**config.mk**
```make
export PLATFORM = ihp-sg13g2
export DESIGN_NAME = leds_arbiter_flat
export DESIGN_NICKNAME = d
export VERILOG_FILES = /design/src/rtl/leds_arbiter_if.sv /design/src/rtl/leds_arbiter.sv /design/src/flat_wrapper.sv
export SDC_FILE = /design/constraint.sdc
export NUM_CORES = 1
export LEC_CHECK = 0
export BUFFER_PORTS_ARGS = -buffer_cell sg13g2_buf_1
export CAP_MARGIN = 20
export CORE_UTILIZATION = 36
export CTS_CLUSTER_DIAMETER = 200
export DETAILED_ROUTE_END_ITERATION = 12
export PLACE_DENSITY = 0.72
export RECOVER_POWER = 50
export REMOVE_ABC_BUFFERS = 1
export SYNTH_ARGS = -nofsm -noshare
export SYNTH_HDL_FRONTEND = slang
export SYNTH_SLANG_ARGS = --single-unit
```
**constraint.sdc**
```tcl
create_clock -name clock -period 1.5 [get_ports clock]
set_input_delay 0 -clock clock [delete_from_list [all_inputs] [get_ports clock]]
set_output_delay 0 -clock clock [all_outputs]
set_load 0.05 [all_outputs]
```
**src/rtl/leds_arbiter_if.sv**
```systemverilog
// leds_arbiter_if: bundles the request/value/grant signals of the LED arbiter.
//   req   [3:0]      per-requester write request (bit i = requester i)
//   val0..val3 [15:0] LED value offered by each requester
//   ack   [3:0]      one-cycle one-hot grant acknowledge
//   leds  [15:0]     registered LED drive value
//   owner [1:0]      index of the requester that last wrote leds
//   busy             high while the arbiter holds the current value
// master: requester side (drives req/val*). slave: the arbiter.
interface leds_arbiter_if;
    logic [3:0]  req;
    logic [15:0] val0;
    logic [15:0] val1;
    logic [15:0] val2;
    logic [15:0] val3;
    logic [3:0]  ack;
    logic [15:0] leds;
    logic [1:0]  owner;
    logic        busy;

    modport master (
        output req, val0, val1, val2, val3,
        input  ack, leds, owner, busy
    );

    modport slave (
        input  req, val0, val1, val2, val3,
        output ack, leds, owner, busy
    );
endinterface

```
**src/rtl/leds_arbiter.sv**
```systemverilog
// leds_arbiter: round-robin arbiter for four writers sharing one 16-bit LED bank.
// A granted value is held for HOLD_CYCLES cycles (1..65535) before the next grant.
//   clock  rising-edge clock
//   reset  asynchronous, active-low reset
//   bus    leds_arbiter_if.slave: req/val0..3 in; ack/leds/owner/busy out (all registered)
module leds_arbiter #(
    parameter int unsigned HOLD_CYCLES = 4
) (
    input logic           clock,
    input logic           reset,
    leds_arbiter_if.slave bus
);

    typedef enum logic [0:0] {StIdle, StHold} state_e;

    state_e      state_q, state_d;
    logic [15:0] cnt_q, cnt_d;
    logic [1:0]  ptr_q, ptr_d;
    logic [15:0] leds_q, leds_d;
    logic [1:0]  owner_q, owner_d;
    logic [3:0]  ack_q, ack_d;

    logic [1:0]  win;
    logic [1:0]  idx;
    logic        found;
    logic [15:0] win_val;

    // Rotating priority: first set req bit at or above ptr, wrapping 3->0.
    always_comb begin
        win   = ptr_q;
        idx   = '0;
        found = 1'b0;
        for (int k = 0; k < 4; k++) begin
            idx = ptr_q + 2'(k);
            if (!found && bus.req[idx]) begin
                win   = idx;
                found = 1'b1;
            end
        end
    end

    always_comb begin
        win_val = bus.val0;
        unique case (win)
            2'd0: win_val = bus.val0;
            2'd1: win_val = bus.val1;
            2'd2: win_val = bus.val2;
            2'd3: win_val = bus.val3;
        endcase
    end

    always_comb begin
        state_d = state_q;
        cnt_d   = cnt_q;
        ptr_d   = ptr_q;
        leds_d  = leds_q;
        owner_d = owner_q;
        ack_d   = '0;
        case (state_q)
            StIdle: begin
                if (found) begin
                    state_d = StHold;
                    cnt_d   = 16'(HOLD_CYCLES - 1);
                    ptr_d   = win + 2'd1;
                    leds_d  = win_val;
                    owner_d = win;
                    ack_d   = 4'b0001 << win;
                end
            end
            StHold: begin
                // Requests are ignored here; they must still be high in IDLE to win.
                if (cnt_q == 16'd0) begin
                    state_d = StIdle;
                end else begin
                    cnt_d = cnt_q - 16'd1;
                end
            end
            default: state_d = StIdle;
        endcase
    end

    always_ff @(posedge clock or negedge reset) begin
        if (!reset) begin
            state_q <= StIdle;
            cnt_q   <= '0;
            ptr_q   <= '0;
            leds_q  <= '0;
            owner_q <= '0;
            ack_q   <= '0;
        end else begin
            state_q <= state_d;
            cnt_q   <= cnt_d;
            ptr_q   <= ptr_d;
            leds_q  <= leds_d;
            owner_q <= owner_d;
            ack_q   <= ack_d;
        end
    end

    assign bus.ack   = ack_q;
    assign bus.leds  = leds_q;
    assign bus.owner = owner_q;
    assign bus.busy  = (state_q == StHold);

endmodule

```
**src/flat_wrapper.sv**
```systemverilog
// flat-port wrapper written by rule: the top's interface ports become plain ports
module leds_arbiter_flat 
#(
    parameter int unsigned HOLD_CYCLES = 4
)
  (clock, reset, bus_req, bus_val0, bus_val1, bus_val2, bus_val3, bus_ack, bus_leds, bus_owner, bus_busy);
  leds_arbiter_if bus_i ();
  input logic clock;
  input logic reset;
  input wire logic [$bits(bus_i.req)-1:0] bus_req;
  input wire logic [$bits(bus_i.val0)-1:0] bus_val0;
  input wire logic [$bits(bus_i.val1)-1:0] bus_val1;
  input wire logic [$bits(bus_i.val2)-1:0] bus_val2;
  input wire logic [$bits(bus_i.val3)-1:0] bus_val3;
  output wire logic [$bits(bus_i.ack)-1:0] bus_ack;
  output wire logic [$bits(bus_i.leds)-1:0] bus_leds;
  output wire logic [$bits(bus_i.owner)-1:0] bus_owner;
  output wire logic [$bits(bus_i.busy)-1:0] bus_busy;
  assign bus_i.req = bus_req;
  assign bus_i.val0 = bus_val0;
  assign bus_i.val1 = bus_val1;
  assign bus_i.val2 = bus_val2;
  assign bus_i.val3 = bus_val3;
  assign bus_ack = bus_i.ack;
  assign bus_leds = bus_i.leds;
  assign bus_owner = bus_i.owner;
  assign bus_busy = bus_i.busy;
  leds_arbiter #(.HOLD_CYCLES(HOLD_CYCLES)) u_core (.clock(clock), .reset(reset), .bus(bus_i));
endmodule
```
# Yosys cells after proc, flatten, opt, wreduce, memory -nomap -nowiden

Cells that the tools add are included.

Output and inout port bits: 23
Bits in registers: 41
Logic and storage cells: 56

Magnitude comparators: 4
Mux-type cells: 24
Reductions and logical operators: 10
Shift-type cells: 1
Bitwise logic cells: 1
Equal/unequal tests: 5
Add/subtract/negate cells: 5

Operator list:

| kind                    | count |
|---|---|
| $pmux W16 S4            | 1 |
| $mux W16                | 2 |
| $pmux W16 S2            | 1 |
| $logic_not A16 Y1       | 1 |
| $sub A16 B1 Y16 const B | 1 |
| $lt A2 B3 Y1 const B    | 4 |
| $mux W1                 | 10 |
| $bmux W1 S2             | 4 |
| $mux W4                 | 2 |
| $mux W2                 | 3 |
| $add A2 B1 Y2 const B   | 2 |
| $add A2 B2 Y2 const B   | 2 |
| $eq A2 B2 Y1 const B    | 2 |
| $reduce_and A2 Y1       | 2 |
| $shl A1 B2 Y4 const A   | 1 |
| $logic_and A1 B1 Y1     | 3 |
| $logic_not A1 Y1        | 3 |
| $eq A2 B1 Y1 const B    | 1 |
| $logic_not A2 Y1        | 1 |
| $ne A2 B1 Y1 const B    | 1 |
| $ne A2 B2 Y1 const B    | 1 |
| $pmux W1 S2             | 1 |
| $not A1 Y1              | 1 |

# Depth between registers and ports, before layout

Gate-level depths: netlist of run 1.

Depth in word-level cells: 15
Gate-level depth with buffers: 8
Mapped depth without buffers: 5

# Worst setup path after synthesis of run 1

Ideal clock, no wire load.

Path kind: register to register
Start point: register u_core.cnt_q[8]
End point: register u_core.cnt_q[1]
Setup time: 0.118 ns
Stages on the path, launching flop included: 6
Arrival: 1.122 ns
Required time: 1.382 ns
Buffers on the path: 0
Path slack: 0.260 ns
Cell sequence: dfrbpq_1 -> nor4_2 -> nand4_1 -> o21ai_1 -> nor2_1 -> mux2_1

Cells in the longest elaborated chain, start to end: 3

Ends and longest elaborated chain:

| what                        | line               | source |
|---|---|---|
| start, declared             | leds_arbiter.sv:17 | `logic [15:0] cnt_q, cnt_d;` |
| start signal, assigned      | leds_arbiter.sv:92 | `cnt_q <= cnt_d;` |
| $logic_not A16 Y1           | leds_arbiter.sv:72 | `if (cnt_q == 16'd0) begin` |
| $ne A2 B2 Y1 (no line)      | n/a                |  |
| $reduce_and A2 Y1 (no line) | n/a                |  |

No other way between the ends.
A chain may end at the register's enable or synchronous reset.

# Worst setup path in the final report of run 1

Start point: register u_core.ptr_q[1]
End point: register u_core.leds_q[0] (netlist: u_core.bus.leds[0])

Cells in the longest elaborated chain, start to end: 14
Elaborated cells between the ends (all ways): 30

Ends and longest elaborated chain:

| what                                                                   | line               | source |
|---|---|---|
| start, declared                                                        | leds_arbiter.sv:18 | `logic [1:0] ptr_q, ptr_d;` |
| start signal, assigned                                                 | leds_arbiter.sv:93 | `ptr_q <= ptr_d;` |
| parallel branches: the longest is 14 deep, another holds $add A2 B1 Y2 | n/a                |  |
| end signal, assigned                                                   | leds_arbiter.sv:94 | `leds_q <= leds_d;` |
| end, declared                                                          | leds_arbiter.sv:19 | `logic [15:0] leds_q, leds_d;` |

Parallel ways; which one is timed is not known. The select of a mux whose other input is x is not followed.

==> flow_summary.toml, run 1 <==
[run_status]
status = "finished, final reports clean"

[die]
core_area_um2 = 11600
die_area_um2 = 21100
die_h_um = 145
taps = 0
fp.dieW_um = 145
core.rowCount = 28
io_pins = 93
initial_core_util_pct = 37.7

[place]
port-buffer-count = 92
dpl.hpwl_um = 8840
pre_cts_ws_ps = 138
gp_congestion = 0.612

[critical_path]
slowest_stage = "dfrbpq_1"
slowest_delay_ps = 240
path_max_fanout = 8
cp-start-kind = "flip-flop"
path_class = "reg2reg"
crit_path_frequent_cell = "buf_1"
crit_chain = "nor2_1 > a22oi_1 > buf_2 > buf_1 > buf_1 > and4_1 > a21oi_1 > a221oi_1"
cp_data_required_time_ps = 1580
cp.arrival_ps = 1400
worstSetupEndpointType = "flip-flop"

[route]
drc_errors = 0
vias = 2633
wl_per_cell_um = 25.7
viasPerCell = 6.18
antenna_left = 0
detail_route.iter0.violations = 260
wl_um = 11000
drt_first_pass_iters = 4

[job]
drv_cap = 0

[finish]
area_growth_pct = 28.9
drive_gt1_share_pct = 4.69
diodes = 0
fin_nets = 491

[timing]
slew_headroom_pct = 84.9
skew_ps = 4.07
maxSlewViolCount = 0
tightest_slew_ps = 377
timing.final.crit_share_pct = 88.1
setup_viol = 0
max_clock_freq_mhz = 757
drv_fanout = 0
hold_viol_final = 0
period_minus_slack_ps = 1320
rsz0062_at_grt = "false"
setup_ws_ps = 179

[global_routing]
antenna_found_initial = 0
track_usage_pct = 7.09
grt.overflow.total = 0
grt_pass1_wl_um = 17200
grt_pass1_vias = 2659
grt_max_degree = 9

[synth]
avgSynthCellArea_um2 = 15.7
netlist.area_leader.share_pct = 45.8
synth.distinct_cells = 28
ys_ff_latch = 41
netlist_instances = 280
netlist_top_cells_count = "dfrbpq_1, a221oi_1, a21oi_1, inv_1, buf_1"
synth_area_leaders = "dfrbpq_1, a221oi_1, and4_1"
synth_flop_cell = "dfrbpq_1"
post-synth-top-count-cell = "dfrbpq_1"
ys_warn_count = 1
synth_area_um2 = 4390
synth_area_leader_cell = "dfrbpq_1"
synth-seq-area-share_pct = 45.8

[clocking]
clockBufferDepth = 2
htree_levels = 3
path_clk_slew_ps = 50
cts-root-buf = "buf_4"
clock_latency_ps = 230
numCtsBuffers = 9
cts_tree = "done"
clock_sinks = 41

[pwr]
p_leak_nw = 397
ir_drop_mv = 5.26
power.total_w = 0.00242
powerDensity_nw_per_um2 = 427

[worst_hold_path]
hp-class = "in2reg"
[sequential cells by signal, indices dropped and copies added (netlist names)]
| register | flops |
|---|---|
| u_core.bus.ack | 4 |
| u_core.bus.busy | 1 |
| u_core.bus.leds | 16 |
| u_core.bus.owner | 2 |
| u_core.cnt_q | 16 |
| u_core.ptr_q | 2 |
[metrics by stage]
stage	hold slack, ps	cell area [µm²]	util (%)	TNS [ps]	cells
finish	18.7	5660	48.6	0	426
global route	11.4	5660	48.6	0	426
CTS	2.62	5630	48.4	0	423
detailed placement	219	5200	44.7	0	391
global placement	216	5200	44.7	0	391
floorplan	97.0	4210	-	-11300	256
[power by group]
| group | total, W | switching, W | internal [W] |
|---|---|---|---|
| Sequential | 0.00151 | 0.0000233 | 0.00148 |
| Clock | 0.000489 | 0.000255 | 0.000234 |
| Combinational | 0.000421 | 0.000257 | 0.000165 |
| Total | 0.00242 | 0.000535 | 0.00188 |
[worst max-delay path: cells and delay by family, from the launching register on]
family | cells | cell delay (ps)
AND/OR/NAND/NOR | 2 | 240
buffers and inverters | 3 | 420
flip-flops | 1 | 240
AO/OA/AOI/OAI | 3 | 280
[path summary, 6_finish.rpt]
check | from | end | slack, ps | depth (start not counted)
min | bus_val2[5] | u_core.bus.leds[5] | 20 | 3
min in group asynchronous | reset | u_core.bus.leds[14] | 110 | 1
max reg2reg | u_core.ptr_q[1] | u_core.bus.leds[0] | 180 | 8
min reg2reg | u_core.bus.leds[2] | u_core.bus.leds[2] | 300 | 2
max in group asynchronous | reset | u_core.cnt_q[1] | 860 | 3
max | u_core.ptr_q[1] | u_core.bus.leds[0] | 180 | 8
[layout by cell type (no fill, tap or decap), types with 4 or more instances in the layout]
cell	count
a21o_1	4
a21oi_1	27
a221oi_1	32
and2_1	20
and4_1	17
buf_1	133
buf_2	5
buf_4	9
dfrbpq_1	41
dlygate4sd3_1	16
inv_1	32
nand2_1	9
nand2b_1	7
nand3_1	5
nor2_1	16
nor2b_1	4
nor3_1	5
nor4_1	5
o21ai_1	17
[routing by layer]
| layer | wire [µm] | global-route usage [%] | share of wire (%) |
|---|---|---|---|
| Metal2 | 5410 | 17.5 | 49 |
| Metal3 | 5080 | 11.5 | 46 |
| Metal4 | 476 | 0.109 | 4.3 |
| Metal5 | 0 | 0 | 0 |
[layout make-up]
type                    count  area [µm²]
clock inverters             7        38.1
multi-input cells         190        2070
fillers                   716        5980
repair buffers            154        1270
flip-flops and latches     41        2010
clock buffers               9         131
inverters                  25         136
[cell families after synthesis]
kind of cell,Yosys count,synth area share [%]
xor gates and xnor gates,1,0.331
and+or+nand+nor,104,24.2
buffers and inverters,49,7.07
DFF,41,45.8
muxes,3,1.28
AOI/OAI and AO/OA,82,21.4
[what timing repair did]
action | in CTS | in global routing
hold buffers | 16 | 0
setup buffers | 0 | 3
endpoints found under the hold margin | 15 | 0
gates resized for setup | 0 | 1
setup endpoints to repair | 0 | 2
Note: power is estimated with default switching activity, not from simulation.
==> run 2, diff against run 1 <==
--- a/config.mk
+++ b/config.mk
@@ -10,8 +10,9 @@
 export CORE_UTILIZATION = 36
 export CTS_CLUSTER_DIAMETER = 200
 export DETAILED_ROUTE_END_ITERATION = 12
+export HOLD_SLACK_MARGIN = 0.15
 export PLACE_DENSITY = 0.72
-export RECOVER_POWER = 50
+export RECOVER_POWER = 25
 export REMOVE_ABC_BUFFERS = 1
 export SYNTH_ARGS = -nofsm -noshare
 export SYNTH_HDL_FRONTEND = slang
==> flow_summary.toml, run 2 (synthesis gave the netlist of run 1 again) <==
[timing]
setup_viol = 0
tightest_slew_ps = 408
whs_ps = 232
timing.final.crit_share_pct = 91.9
slew_headroom_pct = 83.7
hold_viol_final = 0
maxSlewViolCount = 0
skew_ps = 4.05
max_clock_freq_mhz = 725
period_minus_slack_ps = 1380
drv_fanout = 0
rsz0062_at_grt = "false"

[die]
core_area_um2 = 11600
die_area_um2 = 21100
initial_core_util_pct = 37.7
fp.dieW_um = 145
io_pins = 93
core.rowCount = 28
die_h_um = 145
taps = 0

[critical_path]
cp-start-kind = "flip-flop"
path_class = "reg2reg"
r2r_cells = 7
path_max_fanout = 8
r2r-end = "u_core.bus.leds[0]"
worstSetupEndpointType = "flip-flop"
cp.arrival_ps = 1460
cp_data_required_time_ps = 1580
r2r-start = "u_core.ptr_q[1]"
r2r_slack_ps = 120

[place]
placed_area_um2 = 5200
port-buffer-count = 92
dp_cells = 391
dpl.hpwl_um = 8840
gp_congestion = 0.612

[worst_hold_path]
hold_end = "u_core.bus.ack[3]"
hold_depth = 5
hp-class = "in2reg"
hold_start = "bus_req[3]"

[clocking]
path_clk_slew_ps = 40
cts-root-buf = "buf_4"
clock_latency_ps = 230
clockBufferDepth = 2
clock_sinks = 41
htree_levels = 3
numCtsBuffers = 9
cts_tree = "done"

[global_routing]
grt_max_degree = 9
track_usage_pct = 9.08
grt_pass1_wl_um = 21400
grt.overflow.total = 0
grt_pass1_vias = 3081
antenna_found_initial = 0

[route]
wl_um = 13900
detail_route.iter0.violations = 358
vias = 3090
wl_per_cell_um = 29.2
viasPerCell = 6.51
antenna_left = 0
drt_first_pass_iters = 4
drc_errors = 0

[pwr]
ir_drop_mv = 5.25
powerDensity_nw_per_um2 = 391
power.total_w = 0.00252
p_leak_nw = 373

[finish]
mostFrequentLayoutCells = "buf_1, dlygate4sd3_1, dfrbpq_1, inv_1, a221oi_1"
final_cells = 475
drive_gt1_share_pct = 4.42
final_common_cell = "buf_1"
fin_nets = 540
diodes = 0
area_growth_pct = 47.2
fillers = 621
fin_area_um2 = 6460

[run_status]
status = "finished, final reports clean"

[job]
drv_cap = 0
-- run 2: cell types whose count changed in the layout (fill, tap and decap cells not counted), sizes merged --
cell / delta
dlygate4sd3: +49
-- run 2: worst max path at each step --
stage                         start                  end  depth (start not counted)
floorplan           u_core.ptr_q[1]   u_core.bus.leds[0]                          5
global placement         bus_req[0]  u_core.bus.leds[12]                          7
detailed placement  u_core.ptr_q[1]   u_core.bus.leds[0]                          7
CTS                 u_core.ptr_q[1]   u_core.bus.leds[0]                          7
global route        u_core.ptr_q[1]   u_core.bus.leds[0]                          7
finish              u_core.ptr_q[1]   u_core.bus.leds[0]                          7
-- run 2: worst max-delay path, stage by stage, from the launching register on --
cell	delay, ps
dfrbpq_1	220
or3_1	140
and4_1	120
o21ai_1	130
buf_1	180
buf_1	220
a221oi_1	90
a221oi_1	120
-- run 2: routing by layer --
metal / part of all wire [%] / track usage [%] / vias up / routed length (µm)
Metal4: 13 / 2.31 / 0 / 1820
Metal5: 0 / 0 / - / 0
Metal3: 42 / 12.9 / 231 / 5820
Metal2: 45 / 22.7 / 1413 / 6230
Metal1: - / - / 1446 / -
-- run 2: what timing repair did --
item	CTS	global route
endpoints found under the setup margin	0	8
gates resized for setup	0	2
hold buffers	65	0
setup buffers	0	3
endpoints found under the hold margin	20	0
-- run 2: report_power, final --
group	switching [W]	internal [W]
clock network	0.000260	0.000234
registers	0.0000240	0.00148
logic	0.000288	0.000233
total	0.000572	0.00195
-- run 2: cell type report --
type,instances,area (µm²),share of cell area (%)
clock inverter,7,38.1,0.590
timing repair buffer,203,2070,32.1
sequential,41,2010,31.1
inverter,25,136,2.11
clock buffer,9,131,2.02
multi-input combinational,190,2070,32.1
-- run 2: through the flow --
step | TNS [ps] | setup slack, ps | util (%)
4_1_cts | 0 | 115 | 55.3
3_5_place_dp | 0 | 138 | 44.7
6_report | 0 | 121 | 55.5
5_1_grt | 0 | 6.61 | 55.5
3_3_place_gp | 0 | 179 | 44.7
2_1_floorplan | -11300 | -527 | -
==> run 3, diff against run 2 <==
--- a/config.mk
+++ b/config.mk
@@ -7,10 +7,11 @@
 export LEC_CHECK = 0
 export BUFFER_PORTS_ARGS = -buffer_cell sg13g2_buf_1
 export CAP_MARGIN = 20
+export CORE_ASPECT_RATIO = 1.5
 export CORE_UTILIZATION = 36
 export CTS_CLUSTER_DIAMETER = 200
 export DETAILED_ROUTE_END_ITERATION = 12
-export HOLD_SLACK_MARGIN = 0.15
+export HOLD_SLACK_MARGIN = 0.06
 export PLACE_DENSITY = 0.72
 export RECOVER_POWER = 25
 export REMOVE_ABC_BUFFERS = 1
==> flow_summary.toml, run 3 (synthesis gave the netlist of run 1 again) <==
[run_status]
status = "finished, final reports clean"

[route]
vias = 2925
wl_metal3_um = 4740
wl_um = 12700
wl_metal4_um = 768
antenna_left = 0
viasPerCell = 6.28
drt_first_pass_iters = 4
detail_route.iter0.violations = 227
drc_errors = 0
wl_metal2_um = 7160
wl_per_cell_um = 27.2

[critical_path]
r2r_cells = 7
path_class = "reg2reg"
cp-start-kind = "flip-flop"
worstSetupEndpointType = "flip-flop"
cp_data_required_time_ps = 1580
cp.arrival_ps = 1420
path_max_fanout = 8

[clocking]
cts-root-buf = "buf_4"
cts_setup_buffers = 0
post_cts_resized = 0
cts_hold_buffers = 64
cts_tree = "done"
htree_levels = 3
numCtsBuffers = 9
clock_sinks = 41
clockBufferDepth = 2
clock_latency_ps = 230
path_clk_slew_ps = 50

[pwr]
p_int_w = 0.00195
clkPwrFrac_pct = 19.9
p_comb_share_pct = 20.1
ir_drop_mv = 5.68
netSwitchingFraction_pct = 22.3
p_switching_w = 0.000561
pwr-share-seq_pct = 60.0
powerDensity_nw_per_um2 = 391
p_leak_nw = 388

[die]
initial_core_util_pct = 37.0
die_h_um = 170
die_area_um2 = 21300
taps = 0
core_area_um2 = 11900
fp.dieW_um = 125
io_pins = 93
core.rowCount = 35

[finish]
fin_nets = 531
drive_gt1_share_pct = 4.08
mostFrequentLayoutCells = "buf_1, dlygate4sd3_1, dfrbpq_1, inv_1, a221oi_1"
final_common_cell = "buf_1"
diodes = 0
area_growth_pct = 46.4

[global_routing]
grt.overflow.total = 0
track_usage_pct = 8.55
grt_pass1_vias = 2912
grt_max_degree = 9
antenna_found_initial = 0
grt_pass1_wl_um = 19900

[timing]
slew_headroom_pct = 86.3
timing.final.crit_share_pct = 89.4
skew_ps = 6.14
drv_fanout = 0
rsz0062_at_grt = "false"
period_minus_slack_ps = 1340
tightest_slew_ps = 343
hold_viol_final = 0
maxSlewViolCount = 0
setup_viol = 0
setup_ws_ps = 159
whs_ps = 90.2
max_clock_freq_mhz = 746

[job]
drv_cap = 0

[worst_hold_path]
hp-class = "in2async"

[place]
dpl.hpwl_um = 8920
pre_cts_ws_ps = 194
port-buffer-count = 92
gp_congestion = 0.574
[run 3: cell types whose count changed in the layout (fill, tap and decap cells not counted), sizes merged]
cell         before  now
buf             147  139
dlygate4sd3      65   64
[run 3: critical path, cell delays in order, from the launching register on]
cell      delay (ps)
dfrbpq_1         220
nand2b_1         110
a21o_1           180
buf_2            140
buf_1            160
and4_1           190
a21oi_1           40
a221oi_1         160
[run 3: power groups by stage]
stage / clock, W / sequential [W] / combinational (W)
floorplan: 0 / 0.00161 / 0.000145
global placement: 0 / 0.00152 / 0.000389
detailed placement: 0 / 0.00152 / 0.000397
CTS: 0.000510 / 0.00151 / 0.000498
global route: 0.000565 / 0.00151 / 0.000546
finish: 0.000500 / 0.00151 / 0.000506
[run 3: worst paths after layout]
path                                    startpoint                   to  slack (ps)
worst min-delay path                         reset      u_core.cnt_q[2]          90
max in group asynchronous                    reset  u_core.bus.owner[0]         960
worst max-delay path               u_core.ptr_q[0]   u_core.bus.leds[5]         160
worst max register to register     u_core.ptr_q[0]   u_core.bus.leds[5]         160
min in group clock                      bus_req[1]     u_core.cnt_q[15]         240
worst min register to register  u_core.bus.leds[0]   u_core.bus.leds[0]         300
[run 3: metrics by stage]
step	std cells	util, %	TNS (ps)	instance area (µm²)	power [W]
2_1_floorplan	256	-	-11300	4210	0.00175
3_3_place_gp	386	43.9	0	5210	0.00191
3_5_place_dp	386	43.9	0	5210	0.00192
4_1_cts	466	54.1	0	6420	0.00251
5_1_grt	466	54.1	0	6420	0.00262
6_report	466	54.1	0	6420	0.00251
[run 3: final cells by class]
class                   count  area (µm²)
clock buffers               9         131
inverters                  25         136
multi-input cells         190        2070
clock inverters             7        38.1
flip-flops and latches     41        2010
repair buffers            194        2040
fillers                   653        5450
[run 3: per-layer routing]
layer	global-route usage, %	share of wire (%)
Metal2	24.6	57
Metal3	11.0	37
Metal4	0.428	6.1
Metal5	0	0
